<file path="config.mk">
export PLATFORM = ihp-sg13g2
export DESIGN_NAME = mat_mul_seq
export DESIGN_NICKNAME = d
export VERILOG_FILES = /design/src/rtl/mat_mul_pkg.sv /design/src/rtl/mat_mul_seq_mac_step.sv /design/src/rtl/mat_mul_seq.sv
export SDC_FILE = /design/constraint.sdc
export NUM_CORES = 1
export LEC_CHECK = 0
export BUFFER_PORTS_ARGS = -buffer_cell sg13g2_buf_2
export CAP_MARGIN = 20
export CORE_MARGIN = 20
export CORE_UTILIZATION = 50
export DETAILED_ROUTE_END_ITERATION = 16
export PLACE_DENSITY = 0.75
export SLEW_MARGIN = 20
export SYNTH_ARGS = -nofsm -noshare
export SYNTH_HDL_FRONTEND = slang
export SYNTH_SLANG_ARGS = --single-unit
</file>
<file path="constraint.sdc">
create_clock -name clk -period 4.5 [get_ports clk]
set_clock_uncertainty 0.05 [all_clocks]
set_input_delay 0.225 -clock clk [delete_from_list [all_inputs] [get_ports clk]]
set_output_delay 0.225 -clock clk [all_outputs]
set_load 0.005 [all_outputs]
</file>
<file path="src/rtl/mat_mul_pkg.sv">
// Shared defaults, FSM encoding and element addressing for the sequential
// N x N matrix multiplier. Build option: MAT_MUL_SIGNED_EN (see mac_step).
package mat_mul_pkg;

   localparam int N_DEF      = 3;
   localparam int DATA_W_DEF = 8;
   localparam int ACC_W_DEF  = 18;
   localparam int IDX_W_DEF  = 2;

   typedef enum logic [1:0] {
      IDLE = 2'd0,
      CALC = 2'd1,
      OUT  = 2'd2
   } state_t;

   // Bit offset of element (row, col) inside a row-major packed matrix whose
   // element [0][0] sits in the most significant w bits. Shifting the packed
   // matrix right by this amount leaves the element in the low w bits.
   function automatic int elem_shift(input int row, input int col,
                                     input int n, input int w);
      return (n * n - 1 - (row * n + col)) * w;
   endfunction

endpackage

</file>
<file path="src/rtl/mat_mul_seq_mac_step.sv">
// One multiply-accumulate step: acc_o = acc_i + a_i * b_i, ACC_W wide.
// Build option MAT_MUL_SIGNED_EN: operands are two's complement and are
// sign-extended; otherwise they are zero-extended. The low ACC_W bits of the
// product are the same for both interpretations once extended, so only the
// extension differs.
module mac_step #(
   parameter int DATA_W = 8,
   parameter int ACC_W  = 18
) (
   input  logic [DATA_W-1:0] a_i,
   input  logic [DATA_W-1:0] b_i,
   input  logic [ACC_W-1:0]  acc_i,
   output logic [ACC_W-1:0]  acc_o
);

   logic [ACC_W-1:0] a_x;
   logic [ACC_W-1:0] b_x;

`ifdef MAT_MUL_SIGNED_EN
   assign a_x = {{(ACC_W-DATA_W){a_i[DATA_W-1]}}, a_i};
   assign b_x = {{(ACC_W-DATA_W){b_i[DATA_W-1]}}, b_i};
`else
   assign a_x = {{(ACC_W-DATA_W){1'b0}}, a_i};
   assign b_x = {{(ACC_W-DATA_W){1'b0}}, b_i};
`endif

   assign acc_o = acc_i + a_x * b_x;

endmodule

</file>
<file path="src/rtl/mat_mul_seq.sv">
// Sequential N x N matrix multiply C = A*B sharing a single MAC step.
// Latches A/B on accept, spends N cycles per C element, then presents each
// element (row-major, tagged with row/col) until the consumer takes it.
// Build option MAT_MUL_SIGNED_EN selects two's-complement operands.
module mat_mul_seq
   import mat_mul_pkg::*;
#(
   parameter int N      = N_DEF,
   parameter int DATA_W = DATA_W_DEF,
   parameter int ACC_W  = ACC_W_DEF,
   parameter int IDX_W  = IDX_W_DEF
) (
   input  logic                  clk,
   input  logic                  rst,
   input  logic                  in_valid,
   output logic                  in_ready,
   input  logic [N*N*DATA_W-1:0] a_mat,
   input  logic [N*N*DATA_W-1:0] b_mat,
   output logic                  out_valid,
   input  logic                  out_ready,
   output logic [ACC_W-1:0]      out_data,
   output logic [IDX_W-1:0]      out_row,
   output logic [IDX_W-1:0]      out_col,
   output logic                  out_last,
   output logic                  busy
);

   localparam int               MAT_W    = N * N * DATA_W;
   localparam logic [IDX_W-1:0] LAST_IDX = IDX_W'(N - 1);

   state_t             state_q, state_d;
   logic [MAT_W-1:0]   a_q, a_d, b_q, b_d;
   logic [IDX_W-1:0]   i_q, i_d, j_q, j_d, k_q, k_d;
   logic [ACC_W-1:0]   acc_q, acc_d, mac_sum;
   logic [ACC_W-1:0]   data_q, data_d;
   logic [IDX_W-1:0]   row_q, row_d, col_q, col_d;
   logic               last_q, last_d, valid_q, valid_d;
   logic [DATA_W-1:0]  a_el, b_el;

   // Current product operands: A[i][k] and B[k][j] from the latched matrices.
   assign a_el = DATA_W'(a_q >> elem_shift(int'(i_q), int'(k_q), N, DATA_W));
   assign b_el = DATA_W'(b_q >> elem_shift(int'(k_q), int'(j_q), N, DATA_W));

   mac_step #(
      .DATA_W (DATA_W),
      .ACC_W  (ACC_W)
   ) u_mac (
      .a_i   (a_el),
      .b_i   (b_el),
      .acc_i (acc_q),
      .acc_o (mac_sum)
   );

   // Forced low during reset so nothing is accepted before the block is clean.
   assign in_ready  = (state_q == IDLE) && !rst;
   assign busy      = (state_q != IDLE);
   assign out_valid = valid_q;
   assign out_data  = data_q;
   assign out_row   = row_q;
   assign out_col   = col_q;
   assign out_last  = last_q;

   // Next-state and datapath updates for accept / accumulate / present.
   always_comb begin
      state_d = state_q;
      a_d     = a_q;
      b_d     = b_q;
      i_d     = i_q;
      j_d     = j_q;
      k_d     = k_q;
      acc_d   = acc_q;
      data_d  = data_q;
      row_d   = row_q;
      col_d   = col_q;
      last_d  = last_q;
      valid_d = valid_q;
      case (state_q)
         IDLE: begin
            if (in_valid && in_ready) begin
               a_d     = a_mat;
               b_d     = b_mat;
               i_d     = '0;
               j_d     = '0;
               k_d     = '0;
               acc_d   = '0;
               state_d = CALC;
            end
         end
         CALC: begin
            if (k_q == LAST_IDX) begin
               // Final product goes straight to the output register.
               data_d  = mac_sum;
               row_d   = i_q;
               col_d   = j_q;
               last_d  = (i_q == LAST_IDX) && (j_q == LAST_IDX);
               valid_d = 1'b1;
               state_d = OUT;
            end else begin
               acc_d = mac_sum;
               k_d   = k_q + 1'b1;
            end
         end
         OUT: begin
            if (out_ready) begin
               valid_d = 1'b0;
               if (last_q) begin
                  state_d = IDLE;
               end else begin
                  if (j_q == LAST_IDX) begin
                     j_d = '0;
                     i_d = i_q + 1'b1;
                  end else begin
                     j_d = j_q + 1'b1;
                  end
                  k_d     = '0;
                  acc_d   = '0;
                  state_d = CALC;
               end
            end
         end
         default: state_d = IDLE;
      endcase
   end

   // State and datapath registers; reset aborts any job in flight.
   always_ff @(posedge clk or posedge rst) begin
      if (rst) begin
         state_q <= IDLE;
         a_q     <= '0;
         b_q     <= '0;
         i_q     <= '0;
         j_q     <= '0;
         k_q     <= '0;
         acc_q   <= '0;
         data_q  <= '0;
         row_q   <= '0;
         col_q   <= '0;
         last_q  <= 1'b0;
         valid_q <= 1'b0;
      end else begin
         state_q <= state_d;
         a_q     <= a_d;
         b_q     <= b_d;
         i_q     <= i_d;
         j_q     <= j_d;
         k_q     <= k_d;
         acc_q   <= acc_d;
         data_q  <= data_d;
         row_q   <= row_d;
         col_q   <= col_d;
         last_q  <= last_d;
         valid_q <= valid_d;
      end
   end

endmodule

</file>
==> results of run 1 <==
[registers in the layout, indices dropped and copies added (netlist names), 18 cells and up]
register	flops
b_q	72
a_q	72
acc_q	18
out_data	18
[cells in the final DEF (no fill, tap or decap), drive strengths merged, types with 34 or more instances in the layout]
cell	n
nor2b	40
o21ai	120
a21o	51
a21oi	64
dfrbpq	194
mux2	202
nand3	115
nand2	139
xnor2	67
a221oi	34
buf	586
nor2	99
inv	37
dlygate4sd3	145
a22oi	44
and2	46
[cell families (layout without fill, tap and decap cells)]
family,count (synthesis),after routing,share of synthesized area [%]
AND/OR/NAND/NOR,623,623,21.68
AO/OA/AOI/OAI,313,313,12.68
buffers and inverters,242,768,10.22
multiplexers,202,202,14.05
flip-flops,194,194,36.42
XOR/XNOR,89,89,4.951
[what timing repair did]
action	CTS	global route
resized for setup	6	82
hold buffers	145	0
pin swaps	10	80
setup endpoints to repair	7	14
setup buffers	6	60
endpoints found under the hold margin	146	0
[path summary, 6_finish.rpt]
path | slack (ns) | end | startpoint | cells after the start
min in group asynchronous | 0.31 | a_q[26] | rst | 2
worst min-delay path | 0.20 | i_q[0] | in_valid | 5
worst max-delay path | 0.03 | acc_q[17] | k_q[1] | 29
worst min register to register | 0.23 | out_data[6] | out_data[6] | 2
max in group asynchronous | 3.02 | b_q[69] | rst | 6
worst max register to register | 0.03 | acc_q[17] | k_q[1] | 29
[metal layers]
layer	global-route usage (%)	share of wire, %	vias to the layer above	wire length (um)
Metal5	0	0.19	-	129
Metal3	17.67	41	838	28360
Metal4	1.493	9.4	15	6530
Metal1	-	-	6990	-
Metal2	30.59	49	6907	34140
[metrics by stage]
| stage | util [%] | setup slack [ns] | cell area (sq um) |
|---|---|---|---|
| after CTS | 62.02 | -0.01108 | 31540 |
| after global placement | 54.24 | 0.07617 | 27580 |
| after global routing | 63.63 | -0.2673 | 32350 |
| after floorplan | - | 0.4794 | 26100 |
| after detailed placement | 54.24 | -0.1037 | 27580 |
| final | 63.63 | 0.03229 | 32350 |
[layout make-up]
class	instances	share of cell area, %
clock buffers	49	4.649
multi-input cells	1227	43.62
repair buffers	682	21.65
flip-flops and latches	194	29.41
inverters	35	0.6393
clock inverters	2	0.03365
[critical path: cells and delay by family (launching register included)]
family,cells,cell delay [ns]
and+or+nand+nor,11,1.53
AOI/OAI and AO/OA,10,1.41
buffers and inverters,6,0.69
DFF,1,0.24
xor gates and xnor gates,1,0.22
muxes,1,0.20
==> results.md, run 1 <==
- Worst-Margin Slew: 0.3527 ns
- Critical Path Start Type: register
- Die width: ~270 um
- Vias in the first global route: 14.06k
- Post-synth top cells: mux2_1, dfrbpq_1, nand2_1, o21ai_1, nand3_1
- Initial antenna violation count: 0
- Die height: around 270 um
- Die area: roughly 72000 sq um
- Clk buf depth: 3
- Initial DRC count: approximately 1.3k
- Hold Slack: between 0.15 and 0.2 ns
- First-pass GRT wire length: between 100000 and 150000 um
- DP HPWL: 47300 um
- Reg area: roughly 9500 sq um
- GPL Wtd Cong: between 0.5 and 0.6
- Total number of yosys warnings: 1
- H-tree levels: 5
- Num tapcells: 0
- Final period util: 99.28%
- Critical path data required time: 4.72 ns
- Row count: 59
- Max Slew Vio Count: 0
- CP most frequent cell: buf_2
- Max Fclk: 223.8 MHz
- Ys flop type: dfrbpq_1
- Via density per instance: between 6 and 7
- Port buffer count: between 150 and 200
- Placed cells: 1927
- WS Path Type: register to register
- Mapped Cells: 1663
- Worst EP arrival: approximately 4.7 ns
- Initial Util: about 51%
- Library cells used by synthesis: 40
- CP max FO: 7
- Share of cells above drive strength 1: between 15 and 20%
- CTS tree: built
- Clock Sink Count: 194
- # fillers: 2393
- Total core area: slightly above 50000 sq um
- Routed vias: approximately 15k
- Failing checks: max-fanout violations
- RSZ-0062 raised after global routing: true
- Grt ovf: 0
- Sequential area share after synthesis: between 30% and 40%
- Final Critical Period: between 4 and 5 ns
- Max-fanout violation count: 1
- Yosys reg bits: just under 200
- Fin cells: around 2.2k
- Slowest-stage cell, CP: a221oi_1
- Syn nets: 1811
- Hold Path Class: input pin to register
- TritonRoute pass-1 iters: 5
- Status: finished, violations left
- Latest clock arrival within the worst-skew pair: 0.39 ns
- CTS clk-pin slew, worst paths: around 0.03 ns
- Final setup fails: 0
- Largest net degree at the start of global routing: 17
- Area Growth Syn to Fin: 23.97%
- Routed wire length per instance: approximately 32 um
- Cell with the most instances after synthesis: mux2_1
- Kind of end point of the critical path: register
- Num CTS Buffers: 49
- Synth top area share: between 30% and 40%
- Final hold viol count: 0
- Syn_area_per_cell: ~16 sq um
- Nets: roughly 2.3k
- Max incr delay on CP: ~0.27 ns
- Overall Global Routing Usage: around an eighth
- Sum Neg Setup Slack: 0 ns
- Root buf cell: buf_8
- # diodes: 0
- Top Ports: between 150 and 200
- Synth area leaders: dfrbpq_1, mux2_1, o21ai_1
- MaxCap Viol Count: 0
- Routed Wire Length: 69160 um
- Max_slew headroom: 85.93%
- Area of the multi-input gates: between 10000 and 15000 sq um
- Synth Cell Area: roughly 26000 sq um
- Residual DRC: 0
- Final antenna-violating net count: 0
- Largest area contributor in the netlist: dfrbpq_1
Power of run 1 is not shown: default switching activity piles up to over one toggle a cycle in this logic, so the estimate is an artifact.
==> inputs of run 2 (changes only) <==
==> constraint.sdc (replaced) <==
create_clock -name clk -period 4.5 [get_ports clk]
set_clock_uncertainty 0.05 [all_clocks]
set_input_delay 0.45 -clock clk [delete_from_list [all_inputs] [get_ports clk]]
set_output_delay 0.45 -clock clk [all_outputs]
set_load 0.005 [all_outputs]
==> results.md, run 2 (same netlist as run 1, synthesis figures left out) <==
- Final setup fails: 0 (unchanged)
- # diodes: 0 (unchanged)
- Worst-Margin Slew: 0.3258 ns (-0.02694 ns)
- GPL Wtd Cong: 0.5756 (unchanged)
- Max-fanout violation count: 1 (unchanged)
- Area Growth Syn to Fin: 15.73%
- CTS tree: built
- Kind of end point of the critical path: register
- Die area: 72070 sq um (unchanged)
- Worst r2r src: k_q[0]
- Residual DRC: 0 (unchanged)
- Latest clock arrival within the worst-skew pair: 0.39 ns (about the same)
- Total core area: 50850 sq um (unchanged)
- Final Critical Period: 4.446 ns (-0.02181 ns)
- Die height: 268.5 um (unchanged)
- Most common cell after layout, fill and taps aside: buf_1
- Area post-placement: 27580 sq um (unchanged)
- DP HPWL: 47300 um (unchanged)
- Max Slew Vio Count: 0 (unchanged)
- Worst Hold Launch: out_ready
- Initial antenna violation count: 0 (unchanged)
- WS Path Type: register to register
- Clk buf depth: 3 (unchanged)
- CP max FO: 8 (+1)
- Post-route cell area: 30200 sq um (-6.7%)
- TritonRoute pass-1 iters: 5 (unchanged)
- Die width: 268.5 um (unchanged)
- Num tapcells: 0 (unchanged)
- RSZ-0062 raised after global routing: true
- Share of cells above drive strength 1: 18.92% (+1.9 points)
- Top Ports: 174 (unchanged)
- Routed wire length per instance: 29.30 um (-7.3%)
- Num CTS Buffers: 49 (unchanged)
- Critical path data required time: 4.73 ns (about the same)
- Grt ovf: 0 (unchanged)
- Max Fclk: 224.9 MHz (+0.49%)
- Port buffer count: 173 (unchanged)
- Final hold viol count: 0 (unchanged)
- Initial Util: 51.32% (unchanged)
- Final period util: 98.80% (-0.48 points)
- Slowest-stage cell, CP: a221oi_1
- Initial DRC count: 954 (-27%)
- CTS clk-pin slew, worst paths: 0.03 ns (about the same)
- Routed vias: 13.69k (-7.2%)
- Vias in the first global route: 13.29k (-5.4%)
- Nets: 2215 (-5.2%)
- Most frequent cells in the layout: buf_1, buf_2, mux2_1, dfrbpq_1, nand2_1
- Hold Path Class: input pin to register
- Routed Wire Length: 60570 um (-12%)
- Hold Slack: 0.1778 ns (-0.01953 ns)
- Largest net degree at the start of global routing: 17 (unchanged)
- Biggest regs: a_q x72, b_q x72
- Failing checks: max-fanout violations
- H-tree levels: 5 (unchanged)
- Max_slew headroom: 87.01% (+1.1 points)
- Row count: 59 (unchanged)
- Status: finished, violations left
- MaxCap Viol Count: 0 (unchanged)
- Worst EP arrival: 4.67 ns (-0.02 ns)
- Clock Sink Count: 194 (unchanged)
- CP most frequent cell: buf_1
- Hold Buf Count CTS: 0 (-100%)
- Final antenna-violating net count: 0 (unchanged)
- Overall Global Routing Usage: 10.53% (-1.5 points)
- Via density per instance: 6.625 (-1.7%)
- Max incr delay on CP: 0.24 ns (-0.03 ns)
- Critical Path Start Type: register
- Root buf cell: buf_8
- Crit. Startpoint: k_q[0]
- First-pass GRT wire length: 90320 um (-11%)
run 2: cell types whose count changed in the layout (fill, tap and decap cells not counted), sizes merged:
cell and delta:
buf +23, dlygate4sd3 -145
run 2: layout make-up:
type,count,area (sq um)
fill,2631,20650
multi-input combinational,1227,14160
sequential,194,9515
timing repair buffer,560,4799
clock buffer,49,1504
inverter,35,208.7
clock inverter,2,10.89
run 2: metal layers:
metal	up-vias	GRT usage (%)	wire length [um]
Metal5	-	0	99
Metal4	18	0.5889	3663
Metal3	576	17.23	27180
Metal2	6352	25.14	29630
Metal1	6748	-	-
run 2: critical path: cells and delay by family (launching register included):
| family | cells | cell delay [ns] |
|---|---|---|
| muxes | 1 | 0.22 |
| DFF | 1 | 0.22 |
| AOI/OAI and AO/OA | 10 | 1.58 |
| xor gates and xnor gates | 1 | 0.19 |
| and+or+nand+nor | 10 | 1.26 |
| buffers and inverters | 7 | 0.84 |
run 2: path summary, 6_finish.rpt:
check / endpoint / slack (ns) / cells after the start
worst max-delay path: out_data[17] / 0.05 / 29
worst min-delay path: out_valid / 0.18 / 2
worst max register to register: out_data[17] / 0.05 / 29
worst min register to register: out_col[1] / 0.23 / 2
max in group asynchronous: b_q[21] / 2.92 / 6
min in group asynchronous: a_q[26] / 0.47 / 2
run 2: through the flow:
| stage | setup TNS (ns) | utilization [%] | worst slack [ns] | instances |
|---|---|---|---|---|
| final | 0 | 59.39 | 0.05410 | 2067 |
| after detailed placement | -0.4972 | 54.24 | -0.1037 | 1927 |
| after CTS | -0.01108 | 57.36 | -0.01108 | 1984 |
| after global routing | -1.326 | 59.39 | -0.2430 | 2067 |
| after global placement | 0 | 54.24 | 0.07617 | 1927 |
| after floorplan | 0 | - | 0.4794 | 1663 |
run 2: repair_timing:
item / in CTS / in global routing
setup buffers: 6 / 83
pin swaps: 10 / 101
hold endpoints to repair: 0 / 0
gates resized for setup: 6 / 100
setup endpoints to repair: 7 / 14
Power of run 2 is left out for the same reason.
==> inputs of run 3 (changes only) <==
--- a/config.mk
+++ b/config.mk
@@ -5,7 +5,7 @@
 export SDC_FILE = /design/constraint.sdc
 export NUM_CORES = 1
 export LEC_CHECK = 0
-export BUFFER_PORTS_ARGS = -buffer_cell sg13g2_buf_2
+export BUFFER_PORTS_ARGS = -buffer_cell sg13g2_buf_4
 export CAP_MARGIN = 20
 export CORE_MARGIN = 20
 export CORE_UTILIZATION = 50
==> results.md, run 3 (same netlist as run 1, synthesis figures left out) <==
- Routed wire length per instance: 29.63 um (+1.1%)
- MaxCap Viol Count: 0 (unchanged)
- Num CTS Buffers: 49 (unchanged)
- Row count: 59 (unchanged)
- First-pass GRT wire length: 88920 um (-1.5%)
- Root buf cell: buf_8
- H-tree levels: 5 (unchanged)
- Share of cells above drive strength 1: 19.23% (+0.31 points)
- Setup ws final: 0.04789 ns (-0.006209 ns)
- Final Critical Period: 4.452 ns (+0.006209 ns)
- Via density per instance: 6.623 (about the same)
- Critical Path Start Type: register
- Initial antenna violation count: 0 (unchanged)
- Latest clock arrival within the worst-skew pair: 0.38 ns (about the same)
- Final setup fails: 0 (unchanged)
- CP delay by family, top: simple AND/OR/NAND/NOR gates
- Worst-Margin Slew: 0.2829 ns (-0.04290 ns)
- Top Ports: 174 (unchanged)
- Overall Global Routing Usage: 10.40% (-0.12 points)
- Die height: 268.5 um (unchanged)
- Largest net degree at the start of global routing: 17 (unchanged)
- Most frequent cells in the layout: buf_1, mux2_1, dfrbpq_1, buf_4, nand2_1
- Routed vias: 13.23k (-3.4%)
- Worst EP arrival: 4.65 ns (-0.02 ns)
- CP max FO: 8 (unchanged)
- Clock Sink Count: 194 (unchanged)
- Final antenna-violating net count: 0 (unchanged)
- TritonRoute pass-1 iters: 5 (unchanged)
- GPL Wtd Cong: 0.5640 (-2.0%)
- Clk buf depth: 3 (unchanged)
- Area Growth Syn to Fin: 17.62%
- Final period util: 98.94% (+0.14 points)
- Total core area: 50850 sq um (unchanged)
- Sum Neg Setup Slack: 0 ns (unchanged)
- Max_slew headroom: 88.72% (+1.7 points)
- Hold Path Class: input pin to register
- CP most frequent cell: a221oi_1
- RSZ-0062 raised after global routing: true
- Buf/Inv on CP: 8 (+1)
- Setup slack at placement: -0.2387 ns (-0.1350 ns)
- Max Fclk: 224.6 MHz (-0.14%)
- # diodes: 0 (unchanged)
- DP HPWL: 46710 um (-1.2%)
- Num tapcells: 0 (unchanged)
- # fillers: 2561 (-2.7%)
- Nets: 2145 (-3.2%)
- Biggest regs: a_q x72, b_q x72
- Hold Slack: 0.1891 ns (+0.01128 ns)
- Residual DRC: 0 (unchanged)
- Critical path data required time: 4.70 ns (-0.03 ns)
- Max Slew Vio Count: 0 (unchanged)
- Kind of end point of the critical path: register
- CTS clk-pin slew, worst paths: 0.03 ns (about the same)
- CTS tree: built
- Max-fanout violation count: 1 (unchanged)
- Initial DRC count: 853 (-11%)
- Failing checks: max-fanout violations
- Hold Buf Count CTS: 0 (unchanged)
- Die area: 72070 sq um (unchanged)
- Metal2 wire length: 28760 um (-2.9%)
- Max incr delay on CP: 0.26 ns (+0.02 ns)
- Vias in the first global route: 13.09k (-1.5%)
- Initial Util: 51.32% (unchanged)
- Most common cell after layout, fill and taps aside: buf_1
- Slowest-stage cell, CP: a221oi_1
- Metal4 WL post-DR: 3268 um (-11%)
- Grt ovf: 0 (unchanged)
- Final hold viol count: 0 (unchanged)
- Die width: 268.5 um (unchanged)
- WS Path Type: register to register
- Metal3 WL: 26940 um (-0.87%)
- Routed Wire Length: 59180 um (-2.3%)
- Status: finished, violations left
- Port buffer count: 173 (unchanged)
## run 3: path summary, 6_finish.rpt
path | start | endpoint | slack, ns | depth (start not counted)
max | k_q[0] | acc_q[15] | 0.05 | 31
max in group asynchronous | rst | b_q[3] | 3.02 | 6
min in group asynchronous | rst | a_q[52] | 0.41 | 2
min reg2reg | out_data[10] | out_data[10] | 0.23 | 2
max reg2reg | k_q[0] | acc_q[15] | 0.05 | 31
min | out_ready | out_valid | 0.19 | 2
## run 3: worst reg2reg max path: cells and delay by family, from the launching register on
| family | cells | stage delay (ns) |
|---|---|---|
| compound gates | 8 | 1.19 |
| xor+xnor | 2 | 0.28 |
| buf+inv | 8 | 0.81 |
| flops | 1 | 0.20 |
| mux | 2 | 0.28 |
| simple gates | 11 | 1.51 |
## run 3: layout make-up
cell class / instances / area, sq um / area share, %
clock buffers: 49 / 1504 / 4.900
inverters: 35 / 206.8 / 0.6738
repair buffers: 490 / 5294 / 17.25
flip-flops and latches: 194 / 9513 / 30.99
multi-input cells: 1227 / 14170 / 46.15
clock inverters: 2 / 10.89 / 0.03547
## run 3: routing by layer
metal | GRT usage [%] | part of all wire (%)
Metal2 | 24.39 | 49
Metal3 | 17.47 | 46
Metal4 | 0.4699 | 5.5
Metal5 | 0 | 0.36
## run 3: per-stage QoR
| step | cell area, sq um | instances | utilization [%] |
|---|---|---|---|
| 4_1_cts | 29610 | 1914 | 58.24 |
| 6_report | 30700 | 1997 | 60.37 |
| 5_1_grt | 30700 | 1997 | 60.37 |
| 3_3_place_gp | 27860 | 1843 | 54.79 |
| 2_1_floorplan | 26100 | 1663 | - |
| 3_5_place_dp | 27880 | 1845 | 54.82 |
## run 3: timing repair
item                                    CTS  global route
setup buffers                            18            83
gates resized for setup                  16           101
endpoints found under the setup margin    6            12
pin swaps                                23            93
Power of run 3 is left out for the same reason.
